## src/rtl/histogram_sequencer_pkg.sv

```systemverilog
// histogram_sequencer_pkg
// Shared definitions for the frame sequencer and the histogram compute block:
// sequencer state encoding, default sizing and the bin index width.
package histogram_sequencer_pkg;

  localparam int NBINS_DEFAULT   = 256;
  localparam int TIMEOUT_DEFAULT = 1048575;
  localparam int IDX_W           = 8;   // bin index and bin count width
  localparam int PH_W            = 20;  // phase (watchdog) counter width

  typedef enum logic [2:0] {
    ST_IDLE,
    ST_CLEAR,
    ST_WAIT_READY,
    ST_START,
    ST_FILTER,
    ST_READ,
    ST_DONE,
    ST_ERROR
  } seq_state_t;

endpackage

```

## src/rtl/histogram_sequencer_peak.sv

```systemverilog
// peak_tracker
// Running maximum of one histogram axis. A bin replaces the running max only
// when its value is strictly greater, so ties keep the lowest index. Clearing
// returns to index 0 / value 0, which is also the answer for an all-zero axis.
// Ports:
//   clk, reset        clock, asynchronous active-high reset
//   clear             restart the running max (frame start)
//   valid             accepted bin this cycle
//   index, value      bin index and bin count
//   maxIndex/maxValue running max index/value
module peak_tracker
  import histogram_sequencer_pkg::*;
(
  input  logic             clk,
  input  logic             reset,
  input  logic             clear,
  input  logic             valid,
  input  logic [IDX_W-1:0] index,
  input  logic [IDX_W-1:0] value,
  output logic [IDX_W-1:0] maxIndex,
  output logic [IDX_W-1:0] maxValue
);

  logic [IDX_W-1:0] r_maxIdx;
  logic [IDX_W-1:0] r_maxVal;

  always_ff @(posedge clk or posedge reset) begin
    if (reset) begin
      r_maxIdx <= '0;
      r_maxVal <= '0;
    end else if (clear) begin
      r_maxIdx <= '0;
      r_maxVal <= '0;
    end else if (valid && (value > r_maxVal)) begin
      r_maxIdx <= index;
      r_maxVal <= value;
    end
  end

  assign maxIndex = r_maxIdx;
  assign maxValue = r_maxVal;

endmodule

```

## src/rtl/histogram_sequencer.sv

```systemverilog
// histogram_sequencer
// Frame controller for the median-filter/histogram datapath: clears the
// histogram, starts the filter, waits for completion, then forwards the X/Y
// projection bins while tracking each axis's peak. A per-phase watchdog aborts
// any wait state that stalls.
// Ports:
//   clk, reset                     clock, asynchronous active-high reset
//   frameReq                       frame request (level, sampled in IDLE)
//   frameBusy/frameDone/frameError frame status
//   start                          one-cycle start to filter/histogram
//   filterReady, filterDone        filter handshake
//   clearHistogram, histogramClear histogram clear request/ack
//   readHistogram                  histogram readout enable
//   xValid/yValid, x/yHistogramOut incoming bins
//   binIndex, xBin, yBin, binValid forwarded (registered) bins
//   x/yPeakIndex, x/yPeakValue     peak of the last completed frame
module histogram_sequencer
  import histogram_sequencer_pkg::*;
#(
  parameter int NBINS   = NBINS_DEFAULT,
  parameter int TIMEOUT = TIMEOUT_DEFAULT
) (
  input  logic             clk,
  input  logic             reset,
  input  logic             frameReq,
  output logic             frameBusy,
  output logic             frameDone,
  output logic             frameError,
  output logic             start,
  input  logic             filterReady,
  input  logic             filterDone,
  output logic             clearHistogram,
  input  logic             histogramClear,
  output logic             readHistogram,
  input  logic             xValid,
  input  logic             yValid,
  input  logic [IDX_W-1:0] xHistogramOut,
  input  logic [IDX_W-1:0] yHistogramOut,
  output logic [IDX_W-1:0] binIndex,
  output logic [IDX_W-1:0] xBin,
  output logic [IDX_W-1:0] yBin,
  output logic             binValid,
  output logic [IDX_W-1:0] xPeakIndex,
  output logic [IDX_W-1:0] yPeakIndex,
  output logic [IDX_W-1:0] xPeakValue,
  output logic [IDX_W-1:0] yPeakValue
);

  seq_state_t       r_state, w_next;
  logic [PH_W-1:0]  r_phase;
  logic [IDX_W-1:0] r_idx;
  logic             r_lastSeen;   // final bin accepted last cycle
  logic             r_frameError;
  logic [IDX_W-1:0] r_binIdx, r_xBin, r_yBin;
  logic             r_binValid;
  logic [IDX_W-1:0] r_xPkIdx, r_xPkVal, r_yPkIdx, r_yPkVal;

  logic             w_frameStart;
  logic             w_accept;
  logic             w_lastIdx;
  logic             w_timeout;
  logic             w_start, w_clear, w_read, w_done, w_busy;
  logic [IDX_W-1:0] w_xMaxIdx, w_xMaxVal, w_yMaxIdx, w_yMaxVal;

  assign w_frameStart = (r_state == ST_IDLE) && frameReq;
  // Once the final bin is in, further strobes are ignored while it registers.
  assign w_accept     = (r_state == ST_READ) && xValid && yValid && !r_lastSeen;
  assign w_lastIdx    = (r_idx == IDX_W'(NBINS - 1));
  // The phase counter reads 0 in the first cycle of a phase, so this fires in
  // the TIMEOUT-th cycle spent waiting and the abort lands on the next edge.
  assign w_timeout    = (r_phase == PH_W'(TIMEOUT - 1));

  // ---------------------------------------------------------------- FSM
  always_ff @(posedge clk or posedge reset) begin
    if (reset) r_state <= ST_IDLE;
    else       r_state <= w_next;
  end

  // Qualifying inputs are tested before the watchdog so they win a tie.
  always_comb begin
    w_next  = r_state;
    w_start = 1'b0;
    w_clear = 1'b0;
    w_read  = 1'b0;
    w_done  = 1'b0;
    w_busy  = 1'b1;
    case (r_state)
      ST_IDLE: begin
        w_busy = 1'b0;
        if (frameReq) w_next = ST_CLEAR;
      end
      ST_CLEAR: begin
        w_clear = 1'b1;
        if (histogramClear) w_next = ST_WAIT_READY;
        else if (w_timeout) w_next = ST_ERROR;
      end
      ST_WAIT_READY: begin
        if (filterReady)    w_next = ST_START;
        else if (w_timeout) w_next = ST_ERROR;
      end
      ST_START: begin
        w_start = 1'b1;
        w_next  = ST_FILTER;
      end
      ST_FILTER: begin
        if (filterDone)     w_next = ST_READ;
        else if (w_timeout) w_next = ST_ERROR;
      end
      ST_READ: begin
        w_read = 1'b1;
        if (r_lastSeen)                 w_next = ST_DONE;
        else if (!w_accept && w_timeout) w_next = ST_ERROR;
      end
      ST_DONE: begin
        w_done = 1'b1;
        w_next = ST_IDLE;
      end
      ST_ERROR: begin
        w_next = ST_IDLE;
      end
      default: w_next = ST_IDLE;
    endcase
  end

  // ------------------------------------------------------- phase counter
  // Restarts on every state change and on every accepted bin; saturates so
  // a long IDLE cannot wrap it.
  always_ff @(posedge clk or posedge reset) begin
    if (reset)                              r_phase <= '0;
    else if ((w_next != r_state) || w_accept) r_phase <= '0;
    else if (r_phase != '1)                 r_phase <= r_phase + PH_W'(1);
  end

  // ---------------------------------------------------- bin index / flags
  always_ff @(posedge clk or posedge reset) begin
    if (reset) begin
      r_idx        <= '0;
      r_lastSeen   <= 1'b0;
      r_frameError <= 1'b0;
    end else begin
      if (w_frameStart)  r_idx <= '0;
      else if (w_accept) r_idx <= r_idx + IDX_W'(1);
      r_lastSeen <= w_accept && w_lastIdx;
      if (w_frameStart)           r_frameError <= 1'b0;
      else if (w_next == ST_ERROR) r_frameError <= 1'b1;
    end
  end

  // ------------------------------------------------------ forwarded bins
  always_ff @(posedge clk or posedge reset) begin
    if (reset) begin
      r_binIdx   <= '0;
      r_xBin     <= '0;
      r_yBin     <= '0;
      r_binValid <= 1'b0;
    end else begin
      r_binValid <= w_accept;
      if (w_accept) begin
        r_binIdx <= r_idx;
        r_xBin   <= xHistogramOut;
        r_yBin   <= yHistogramOut;
      end
    end
  end

  // --------------------------------------------------------- peak tracking
  peak_tracker u_xPeak (
    .clk      (clk),
    .reset    (reset),
    .clear    (w_frameStart),
    .valid    (w_accept),
    .index    (r_idx),
    .value    (xHistogramOut),
    .maxIndex (w_xMaxIdx),
    .maxValue (w_xMaxVal)
  );

  peak_tracker u_yPeak (
    .clk      (clk),
    .reset    (reset),
    .clear    (w_frameStart),
    .valid    (w_accept),
    .index    (r_idx),
    .value    (yHistogramOut),
    .maxIndex (w_yMaxIdx),
    .maxValue (w_yMaxVal)
  );

  // Published on the edge into DONE so the new peaks appear with frameDone;
  // the trackers already hold the final bin by then.
  always_ff @(posedge clk or posedge reset) begin
    if (reset) begin
      r_xPkIdx <= '0;
      r_xPkVal <= '0;
      r_yPkIdx <= '0;
      r_yPkVal <= '0;
    end else if (r_lastSeen) begin
      r_xPkIdx <= w_xMaxIdx;
      r_xPkVal <= w_xMaxVal;
      r_yPkIdx <= w_yMaxIdx;
      r_yPkVal <= w_yMaxVal;
    end
  end

  // -------------------------------------------------------------- outputs
  assign frameBusy      = w_busy;
  assign frameDone      = w_done;
  assign frameError     = r_frameError;
  assign start          = w_start;
  assign clearHistogram = w_clear;
  assign readHistogram  = w_read;
  assign binIndex       = r_binIdx;
  assign xBin           = r_xBin;
  assign yBin           = r_yBin;
  assign binValid       = r_binValid;
  assign xPeakIndex     = r_xPkIdx;
  assign xPeakValue     = r_xPkVal;
  assign yPeakIndex     = r_yPkIdx;
  assign yPeakValue     = r_yPkVal;

endmodule

```

## config.mk

```make
export PLATFORM = asap7
export DESIGN_NAME = histogram_sequencer
export DESIGN_NICKNAME = d
export VERILOG_FILES = /design/src/rtl/histogram_sequencer_pkg.sv /design/src/rtl/histogram_sequencer_peak.sv /design/src/rtl/histogram_sequencer.sv
export SDC_FILE = /design/constraint.sdc
export NUM_CORES = 1
export LEC_CHECK = 0
export BUFFER_PORTS_ARGS = -buffer_cell BUFx2_ASAP7_75t_R
export CAP_MARGIN = 15
export CORE_MARGIN = 2.5
export CORE_UTILIZATION = 50
export CORNER = TC
export DETAILED_ROUTE_END_ITERATION = 6
export GPL_TIMING_DRIVEN = 0
export PLACE_DENSITY_LB_ADDON = 0.3
export SLEW_MARGIN = 20
export SYNTH_ARGS = -nofsm -noshare
export SYNTH_HDL_FRONTEND = slang
export SYNTH_SLANG_ARGS = --single-unit
```

## constraint.sdc

```tcl
# times in ps, capacitances in fF
create_clock -name clk -period 440 [get_ports clk]
set_input_delay 22 -clock clk [delete_from_list [all_inputs] [get_ports clk]]
set_output_delay 22 -clock clk [all_outputs]
set_load 2 [all_outputs]
```

## asap7_excerpts/config.mk

```make
# Excerpt of asap7/config.mk
# A value set with ?= is a default, which the design's own settings replace.
export DONT_USE_CELLS          = *x1p*_ASAP7* *xp*_ASAP7*
export DONT_USE_CELLS          += SDF* ICG*
export MIN_ROUTING_LAYER       ?= M2
export MIN_CLK_ROUTING_LAYER   ?= M4
export MAX_ROUTING_LAYER       ?= M7
```

## asap7_excerpts/tech.lef

```lef
# Excerpt of asap7/lef/asap7_tech_1x_201209.lef
LAYER M2
  TYPE ROUTING ;
  DIRECTION HORIZONTAL ;
  WIDTH 0.018 ;
  PITCH 0.045 0.036 ;
END M2
LAYER M3
  TYPE ROUTING ;
  DIRECTION VERTICAL ;
  PITCH 0.036 ;
  WIDTH 0.018 ;
END M3
LAYER M4
  TYPE ROUTING ;
  DIRECTION HORIZONTAL ;
  PITCH 0.048 ;
  WIDTH 0.024 ;
END M4
LAYER M5
  TYPE ROUTING ;
  DIRECTION VERTICAL ;
  PITCH 0.048 ;
  WIDTH 0.024 ;
END M5
LAYER M6
  TYPE ROUTING ;
  DIRECTION HORIZONTAL ;
  PITCH 0.064 ;
  WIDTH 0.032 ;
END M6
LAYER M7
  TYPE ROUTING ;
  DIRECTION VERTICAL ;
  PITCH 0.064 ;
  WIDTH 0.032 ;
  TYPE ROUTING ;
  DIRECTION VERTICAL ;
END M7
# Excerpt of asap7/lef/asap7sc7p5t_28_R_1x_220121a.lef
SITE asap7sc7p5t
  CLASS CORE ;
  SIZE 0.054 BY 0.270 ;
END asap7sc7p5t
```

## asap7_excerpts/setRC.tcl

```tcl
# Excerpt of asap7/setRC.tcl
# Resistance in kohm and capacitance in fF, per um of wire. Final timing uses extracted values instead.
set_layer_rc -layer M2 -resistance 4.62311E-02 -capacitance 1.84542E-01
set_layer_rc -layer M3 -resistance 3.63251E-02 -capacitance 1.53955E-01
set_layer_rc -layer M4 -resistance 2.03083E-02 -capacitance 1.89434E-01
set_layer_rc -layer M5 -resistance 1.93005E-02 -capacitance 1.71593E-01
set_layer_rc -layer M6 -resistance 1.18619E-02 -capacitance 1.76146E-01
set_layer_rc -layer M7 -resistance 1.25311E-02 -capacitance 1.47030E-01
set_wire_rc -signal -resistance 3.23151E-02 -capacitance 1.73323E-01
set_wire_rc -clock -resistance 5.13971E-02 -capacitance 1.44549E-01
```

## asap7_excerpts/cells.lib

```liberty
/* Parts of the Liberty data used for synthesis and timing (excerpt, values as in the source). It
   holds, for a selection of cell families, the type with the most total area after synthesis. Some
   cells of the worst setup path after layout are included. Some of that path's arcs have their
   delay table, with only the index points near the path's slews and loads. Where several tables fit
   an arc's edges, the slowest sets its delay; tables that set no delay on this path are left out.
   All files have the units and conditions of the first. Everything else is left out. */
/* asap7/lib/NLDM/asap7sc7p5t_AO_RVT_TT_nldm_211120.lib.gz */
library (asap7sc7p5t_AO_RVT_TT_nldm_211120) {
  delay_model : table_lookup;
  capacitive_load_unit (1,ff);
  leakage_power_unit : "1pW";
  time_unit : "1ps";
  voltage_unit : "1V";
  nom_temperature : 25;
  nom_voltage : 0.7;
  operating_conditions (PVT_0P7V_25C) {
    process : 1;
    temperature : 25;
    voltage : 0.7;
  }
  lu_table_template (delay_template_7x7_x1) {
    variable_1 : input_net_transition;
    variable_2 : total_output_net_capacitance;
  }
  cell (AO221x1_ASAP7_75t_R) {
    area : 0.1458;
    pin (Y) {
      direction : output;
      function : "(A1 * A2) + (B1 * B2) + (C)";
      timing () {
        related_pin : "B1";
        timing_sense : positive_unate;
        timing_type : combinational;
        when : "(A1 * !A2 * B2 * !C)";
        cell_rise (delay_template_7x7_x1) {
          index_1 ("20, 40");
          index_2 ("1.44, 2.88, 5.76");
          values ( \
            "31.3968, 37.8571, 49.6886", \
            "37.0929, 43.5859, 55.4481" \
          );
        }
      }
    }
    pin (A1) {
      direction : input;
      capacitance : 0.47191;
      rise_capacitance : 0.464921;
      fall_capacitance : 0.47191;
    }
    pin (A2) {
      direction : input;
      capacitance : 0.437606;
      rise_capacitance : 0.435392;
      fall_capacitance : 0.437606;
    }
    pin (B1) {
      direction : input;
      capacitance : 0.517836;
      rise_capacitance : 0.517645;
      fall_capacitance : 0.517836;
    }
    pin (B2) {
      direction : input;
      capacitance : 0.484954;
      rise_capacitance : 0.484954;
      fall_capacitance : 0.479405;
    }
    pin (C) {
      direction : input;
      capacitance : 0.481658;
      rise_capacitance : 0.475252;
      fall_capacitance : 0.481658;
    }
  }
}
/* asap7/lib/NLDM/asap7sc7p5t_INVBUF_RVT_TT_nldm_220122.lib.gz */
library (asap7sc7p5t_INVBUF_RVT_TT_nldm_211120) {
  lu_table_template (delay_template_7x7_x1) {
    variable_1 : input_net_transition;
    variable_2 : total_output_net_capacitance;
  }
  cell (BUFx6f_ASAP7_75t_R) {
    area : 0.1458;
    pin (Y) {
      direction : output;
      function : "A";
      timing () {
        related_pin : "A";
        timing_sense : positive_unate;
        timing_type : combinational;
        cell_fall (delay_template_7x7_x1) {
          index_1 ("10, 20");
          index_2 ("5.76, 11.52, 23.04");
          values ( \
            "19.9362, 23.7036, 30.4251", \
            "23.4789, 27.2467, 33.9522" \
          );
        }
      }
    }
    pin (A) {
      direction : input;
      capacitance : 1.20287;
      rise_capacitance : 1.20169;
      fall_capacitance : 1.20287;
    }
  }
}
/* asap7/lib/NLDM/asap7sc7p5t_OA_RVT_TT_nldm_211120.lib.gz */
library (asap7sc7p5t_OA_RVT_TT_nldm_211120) {
  cell (OA21x2_ASAP7_75t_R) {
    area : 0.10206;
    leakage_power () {
      value : 177.822;
    }
    pin (Y) {
      direction : output;
      function : "(A1 * B) + (A2 * B)";
    }
    pin (A1) {
      direction : input;
      capacitance : 0.554684;
      rise_capacitance : 0.547145;
      fall_capacitance : 0.554684;
    }
    pin (A2) {
      direction : input;
      capacitance : 0.584891;
      rise_capacitance : 0.583924;
      fall_capacitance : 0.584891;
    }
    pin (B) {
      direction : input;
      capacitance : 0.572654;
      rise_capacitance : 0.572654;
      fall_capacitance : 0.565111;
    }
  }
}
/* asap7/lib/NLDM/asap7sc7p5t_SEQ_RVT_TT_nldm_220123.lib */
library (asap7sc7p5t_SEQ_RVT_TT_nldm_220123) {
  lu_table_template (delay_template_7x7) {
    variable_1 : input_net_transition;
    variable_2 : total_output_net_capacitance;
  }
  cell (DFFASRHQNx1_ASAP7_75t_R) {
    area : 0.37908;
    leakage_power () {
      value : 288.555;
    }
    pin (QN) {
      direction : output;
      function : "IQN";
      timing () {
        related_pin : "CLK";
        timing_sense : non_unate;
        timing_type : rising_edge;
        cell_fall (delay_template_7x7) {
          index_1 ("10, 20");
          index_2 ("1.44, 2.88, 5.76");
          values ( \
            "59.8579, 68.9454, 82.3745", \
            "63.2169, 72.3062, 85.7377" \
          );
        }
      }
    }
    pin (CLK) {
      direction : input;
      capacitance : 0.462899;
      rise_capacitance : 0.462899;
      fall_capacitance : 0.461096;
    }
    pin (D) {
      direction : input;
      capacitance : 0.561679;
      rise_capacitance : 0.561679;
      fall_capacitance : 0.558755;
    }
    pin (RESETN) {
      direction : input;
      capacitance : 0.73979;
      rise_capacitance : 0.73979;
      fall_capacitance : 0.737324;
    }
    pin (SETN) {
      direction : input;
      capacitance : 1.07945;
      rise_capacitance : 1.07724;
      fall_capacitance : 1.07945;
    }
    ff (IQN,IQNN) {
      clear : "!SETN";
      clocked_on : "CLK";
      next_state : "!D";
      preset : "!RESETN";
    }
  }
}
/* asap7/lib/NLDM/asap7sc7p5t_SIMPLE_RVT_TT_nldm_211120.lib.gz */
library (asap7sc7p5t_SIMPLE_RVT_TT_nldm_211120) {
  lu_table_template (delay_template_7x7_x1) {
    variable_1 : input_net_transition;
    variable_2 : total_output_net_capacitance;
  }
  cell (AND3x1_ASAP7_75t_R) {
    area : 0.08748;
    pin (Y) {
      direction : output;
      function : "(A * B * C)";
      timing () {
        related_pin : "C";
        timing_sense : positive_unate;
        timing_type : combinational;
        cell_rise (delay_template_7x7_x1) {
          index_1 ("20, 40, 80");
          index_2 ("1.44, 2.88");
          values ( \
            "29.7683, 36.2138", \
            "32.7618, 39.3041", \
            "37.2865, 43.9505" \
          );
        }
      }
    }
    pin (A) {
      direction : input;
      capacitance : 0.589755;
      rise_capacitance : 0.589102;
      fall_capacitance : 0.589755;
    }
    pin (B) {
      direction : input;
      capacitance : 0.553015;
      rise_capacitance : 0.553015;
      fall_capacitance : 0.541101;
    }
    pin (C) {
      direction : input;
      capacitance : 0.55229;
      rise_capacitance : 0.55229;
      fall_capacitance : 0.539277;
    }
  }
  cell (NAND2x1_ASAP7_75t_R) {
    area : 0.08748;
    leakage_power () {
      value : 91.2355;
    }
    pin (Y) {
      direction : output;
      function : "(!A) + (!B)";
    }
    pin (A) {
      direction : input;
      capacitance : 0.990183;
      rise_capacitance : 0.990183;
      fall_capacitance : 0.953971;
    }
    pin (B) {
      direction : input;
      capacitance : 0.990331;
      rise_capacitance : 0.988843;
      fall_capacitance : 0.990331;
    }
  }
  cell (OR4x1_ASAP7_75t_R) {
    area : 0.10206;
    pin (Y) {
      direction : output;
      function : "(A) + (B) + (C) + (D)";
      timing () {
        related_pin : "A";
        timing_sense : positive_unate;
        timing_type : combinational;
        cell_fall (delay_template_7x7_x1) {
          index_1 ("40, 80");
          index_2 ("1.44, 2.88, 5.76, 11.52");
          values ( \
            "44.657, 51.1899, 62.2446, 81.9758", \
            "53.5045, 60.4767, 71.8602, 91.7959" \
          );
        }
      }
    }
    pin (A) {
      direction : input;
      capacitance : 0.596175;
      rise_capacitance : 0.596175;
      fall_capacitance : 0.592498;
    }
    pin (B) {
      direction : input;
      capacitance : 0.551855;
      rise_capacitance : 0.541074;
      fall_capacitance : 0.551855;
    }
    pin (C) {
      direction : input;
      capacitance : 0.547777;
      rise_capacitance : 0.537029;
      fall_capacitance : 0.547777;
    }
    pin (D) {
      direction : input;
      capacitance : 0.567232;
      rise_capacitance : 0.554792;
      fall_capacitance : 0.567232;
    }
  }
}
```

The excerpt's cells in the synthesized netlist.
Cells by type: DFFASRHQNx1 (number 122, area 46.248 um2); OA21x2 (number 65, area 6.634 um2); NAND2x1 (number 72, area 6.299 um2); OR4x1 (number 16, area 1.633 um2); AND3x1 (number 14, area 1.225 um2); AO221x1 (number 2, area 0.292 um2); BUFx6f (number 1, area 0.146 um2); types not in the excerpt (32) (number 345, area 30.764 um2); total (number 637, area 93.239 um2).

Worst setup path after layout, arc by arc. Extracted parasitics: loads include the wires, and delays are computed at the effective capacitance, not at the whole load.

Path kind: reg-to-reg. Clock arrival at the launching flip-flop: 82.7 ps.

Arcs: DFFASRHQNx1 (timing arc CLK to QN, edge in and out rise to fall, wire delay to the input 0.0 ps, input slew 13.9 ps, load capacitance 4.42 fF, arc delay 77.1 ps); OR4x1 (timing arc A to Y, edge in and out fall to fall, wire delay to the input 0.6 ps, input slew 50.6 ps, load capacitance 4.61 fF, arc delay 59.9 ps); OR4x1 (timing arc C to Y, edge in and out fall to fall, wire delay to the input 0.8 ps, input slew 43.1 ps, load capacitance 1.33 fF, arc delay 46.8 ps); BUFx6f (timing arc A to Y, edge in and out fall to fall, wire delay to the input 0.1 ps, input slew 18.8 ps, load capacitance 7.29 fF, arc delay 23.8 ps); NOR2x2 (timing arc A to Y, edge in and out fall to rise, wire delay to the input 0.8 ps, input slew 13.7 ps, load capacitance 2.72 fF, arc delay 14.5 ps); AO221x1 (timing arc B1 to Y, edge in and out rise to rise, wire delay to the input 0.1 ps, input slew 21.9 ps, load capacitance 2.55 fF, arc delay 36.8 ps); AND3x1 (timing arc C to Y, edge in and out rise to rise, wire delay to the input 0.2 ps, input slew 29.6 ps, load capacitance 1.49 fF, arc delay 31.4 ps); BUFx3 (timing arc A to Y, edge in and out rise to rise, wire delay to the input 0.2 ps, input slew 20.3 ps, load capacitance 7.13 fF, arc delay 27.8 ps); OA222x2 (timing arc A1 to Y, edge in and out rise to rise, wire delay to the input 2.6 ps, input slew 27.8 ps, load capacitance 0.73 fF, arc delay 36.5 ps).

Arrival time: 442.8 ps. Required time: 503.2 ps. Setup slack: 60.4 ps.

==> results.md <==
- CTS tree: done
- Post-synthesis sequential area ratio: 49.60%
- Fin nets: 938
- Power per cell area: 9883 mW/mm^2
- RSZ-0062 raised after global routing: no
- Register bit total from synthesis: 122
- Worst slew pin tran: 212.5 ps
- Core area: 180.0 um^2
- DR WL/cell: 2.077 um
- Final Hold Viols: 0
- Clock skew: 5.087 ps
- Final Critical Period: 379.6 ps
- Max Fclk: 2634 MHz
- Ant diodes: 0
- Initial Utilization: 51.79%
- Top delay family on crit path: simple AND/OR/NAND/NOR gates
- Dpl hpwl: 1550 um
- Insertion delay to the later sink of the worst-skew pair: 83 ps
- Max Cap Violations: 0
- DR vias/cell: 6.799
- Unique masters post-synth: 39
- Worst path arrival time: 443 ps
- DP Area: 108.5 um^2
- # H-tree levels: 4
- Avg Inst Size Synth: 0.1464 um^2
- Total CTS buffers: 17
- Sequential power share: 33.2%
- Synth warnings: 1
- Slew Viols, Final: 0
- Worst setup path end: r_phase[0]
- WP depth: 8
- WP buf/inv: 2
- Final wirelength: 2129 um
- HP Start: yHistogramOut[1]
- CP max stage delay: 77 ps
- CTS Sinks: 122
- Power share of the clock group: 31.5%
- Power share of the combinational group: 35.2%
- # setup viols final: 0
- FFs w/ async S/R, synth: 100.0%
- Post-Syn Area: 93.24 um^2
- R2R setup slack: 60 ps
- Critical path startpoint category: flip-flop
- Most frequent CP cell: OR4x1
- Synth-to-Final Area Change: 25.90%
- Pwr Total: 1160 uW
- Die area: 348.0 um^2
- I/O pins: 87
- Cell internal pwr: 752.8 uW
- WS Path Type: flip-flop to flip-flop
- Fin area: 117.4 um^2
- Worst VDD drop: 2.759 mV
- RR Startpoint: r_phase[4]
- Vias in the first global route: 6408
- Main flop type after synthesis: DFFASRHQNx1
- Total track usage: 7.381%
- Crit-path slowest cell: DFFASRHQNx1
- Sw Ratio: 35.10%
- First DRT Iteration DRCs: 124
- CTS clk-pin slew, worst paths: 14 ps
- Clk buf depth: 2
- Largest net degree at the start of global routing: 48
- Period utilization: 86.27%
- Height of the die: 18.66 um
- Root buf cell: BUFx4
- Worst Setup SP: r_phase[4]
- Routed vias: 6969
- Status: finished clean
- Layout cell share with drive strength beyond 1: 40.35%
- Static Leak: 0.09157 uW
- Worst-path fanout max: 10
- Placer Congestion: 0.5849
- Antenna Nets Post-Route: 0
- Row count: 49
- GRT overflow: 0
- Cell Chain, Critical Path: OR4x1 -> OR4x1 -> BUFx6f -> NOR2x2 -> AO221x1 -> AND3x1 -> BUFx3 -> OA222x2
- Sw Pwr: 407.2 uW
- Worst slew margin: 33.58%
- FF-to-FF End: r_phase[0]
- Global-route wire length before repair: 3295 um
- Cells after synthesis: 637
- Register-to-Register Path Depth: 8
- Die W: 18.66 um
- DRT Pass-1 Iters: 4
- Most frequent cells in the layout: BUFx2 (167), DFFASRHQNx1 (122), TIEHIx1 (122)
- Commonest non-fill, non-tap cell in the layout: BUFx2
- CP required: 503 ps
- Min-Delay Path Class: input pin to flip-flop
- FILL cells: 892
- Critical Path End Type: flip-flop
- DR DRC count: 0
- PostCTS Resize Cnt: 0
- Number of port buffers: 86
## cells in the mapped netlist, types with 5 or more instances
library cell	number	share of area, %
INVx1	111	5.2
OAI21x1	5	0.63
AO21x1	22	2.1
OR4x1	16	1.8
DFFASRHQNx1	122	50
AOI211x1	10	1.9
OR2x2	10	0.94
XNOR2x2	9	1.5
OA21x2	65	7.1
OR3x1	16	1.5
NOR3x1	8	1.4
BUFx2	32	2.5
XOR2x2	8	1.4
AND2x2	18	1.7
NAND2x1	72	6.8
OA211x2	48	6.0
NOR2x1	11	1.0
AND3x1	14	1.3
## tightest hold or removal path: stages
cell    delay [ps]
BUFx2           15
BUFx2           22
BUFx2           22
AO21x1          22
## cell type report
class | instances | area [um^2] | share of cell area, %
flip-flops and latches | 122 | 46.25 | 39.40
multi-input cells | 366 | 39.26 | 33.45
repair buffers | 137 | 10.60 | 9.030
tie cells | 122 | 5.336 | 4.546
inverters | 112 | 4.957 | 4.223
clock buffers | 24 | 4.709 | 4.012
well taps | 98 | 2.858 | 2.434
plain buffers | 36 | 2.770 | 2.360
clock inverters | 8 | 0.6415 | 0.5465
## repair_timing
action,CTS,global route
hold endpoints to repair,75,8
setup buffers,0,0
hold buffers,42,7
## per-stage QoR
stage,utilization [%],cells,hold WS (ps),worst slack (ps),setup TNS (ps)
final,65.20,1025,5.834,60.42,0
after global routing,65.20,1025,0.6245,53.38,0
after CTS,64.92,1018,0.7400,65.37,0
after detailed placement,60.24,944,46.55,69.06,0
after global placement,59.80,942,52.28,-10.28,-712.1
after floorplan,-,758,29.91,90.46,0
## power by group through the flow
stage               Combinational, uW  Clock [uW]  Sequential, uW
detailed placement                396           0             390
global placement                  388           0             390
CTS                               408         368             385
global route                      431         378             390
finish                            409         366             385
floorplan                         303           0             385
## flip-flops by register name, summed over array words and instances (netlist names)
signal	count
xPeakValue	8
xPeakIndex	8
yPeakIndex	8
r_lastSeen	1
u_yPeak.maxValue	8
xBin	8
u_xPeak.maxValue	8
r_idx	8
binValid	1
r_phase	20
u_xPeak.maxIndex	8
yPeakValue	8
frameError	1
r_state	3
u_yPeak.maxIndex	8
yBin	8
binIndex	8
## worst min path at each step
stage               depth (start not counted)  slack, ps                  end
global route                                4        0.6  u_yPeak.maxValue[1]
CTS                                         4        0.7              xBin[2]
floorplan                                   1         30  u_yPeak.maxValue[4]
detailed placement                          2         47           r_phase[4]
finish                                      4          6  u_yPeak.maxValue[1]
global placement                            2         52  u_yPeak.maxValue[7]
## metal layers
layer / global-route usage, % / wire [um] / up-vias
M2: 15.50 / 730 / 3855
M6: 0 / 0 / 0
M3: 15.64 / 1110 / 473
M7: 0 / 0 / -
M1: - / - / 2550
M5: 1.957 / 72 / 0
M4: 2.718 / 216 / 91
## logic make-up (layout without fill, tap and decap cells)
kind of cell / count (synthesis) / after routing / synth area share (%)
flops: 122 / 122 / 49.60
xor+xnor: 17 / 17 / 2.924
other cells: 1 / 122 / 0.04691
compound gates: 171 / 171 / 21.02
buf+inv: 148 / 317 / 8.241
simple gates: 178 / 178 / 18.17
Power figures use the tool's default switching activity.
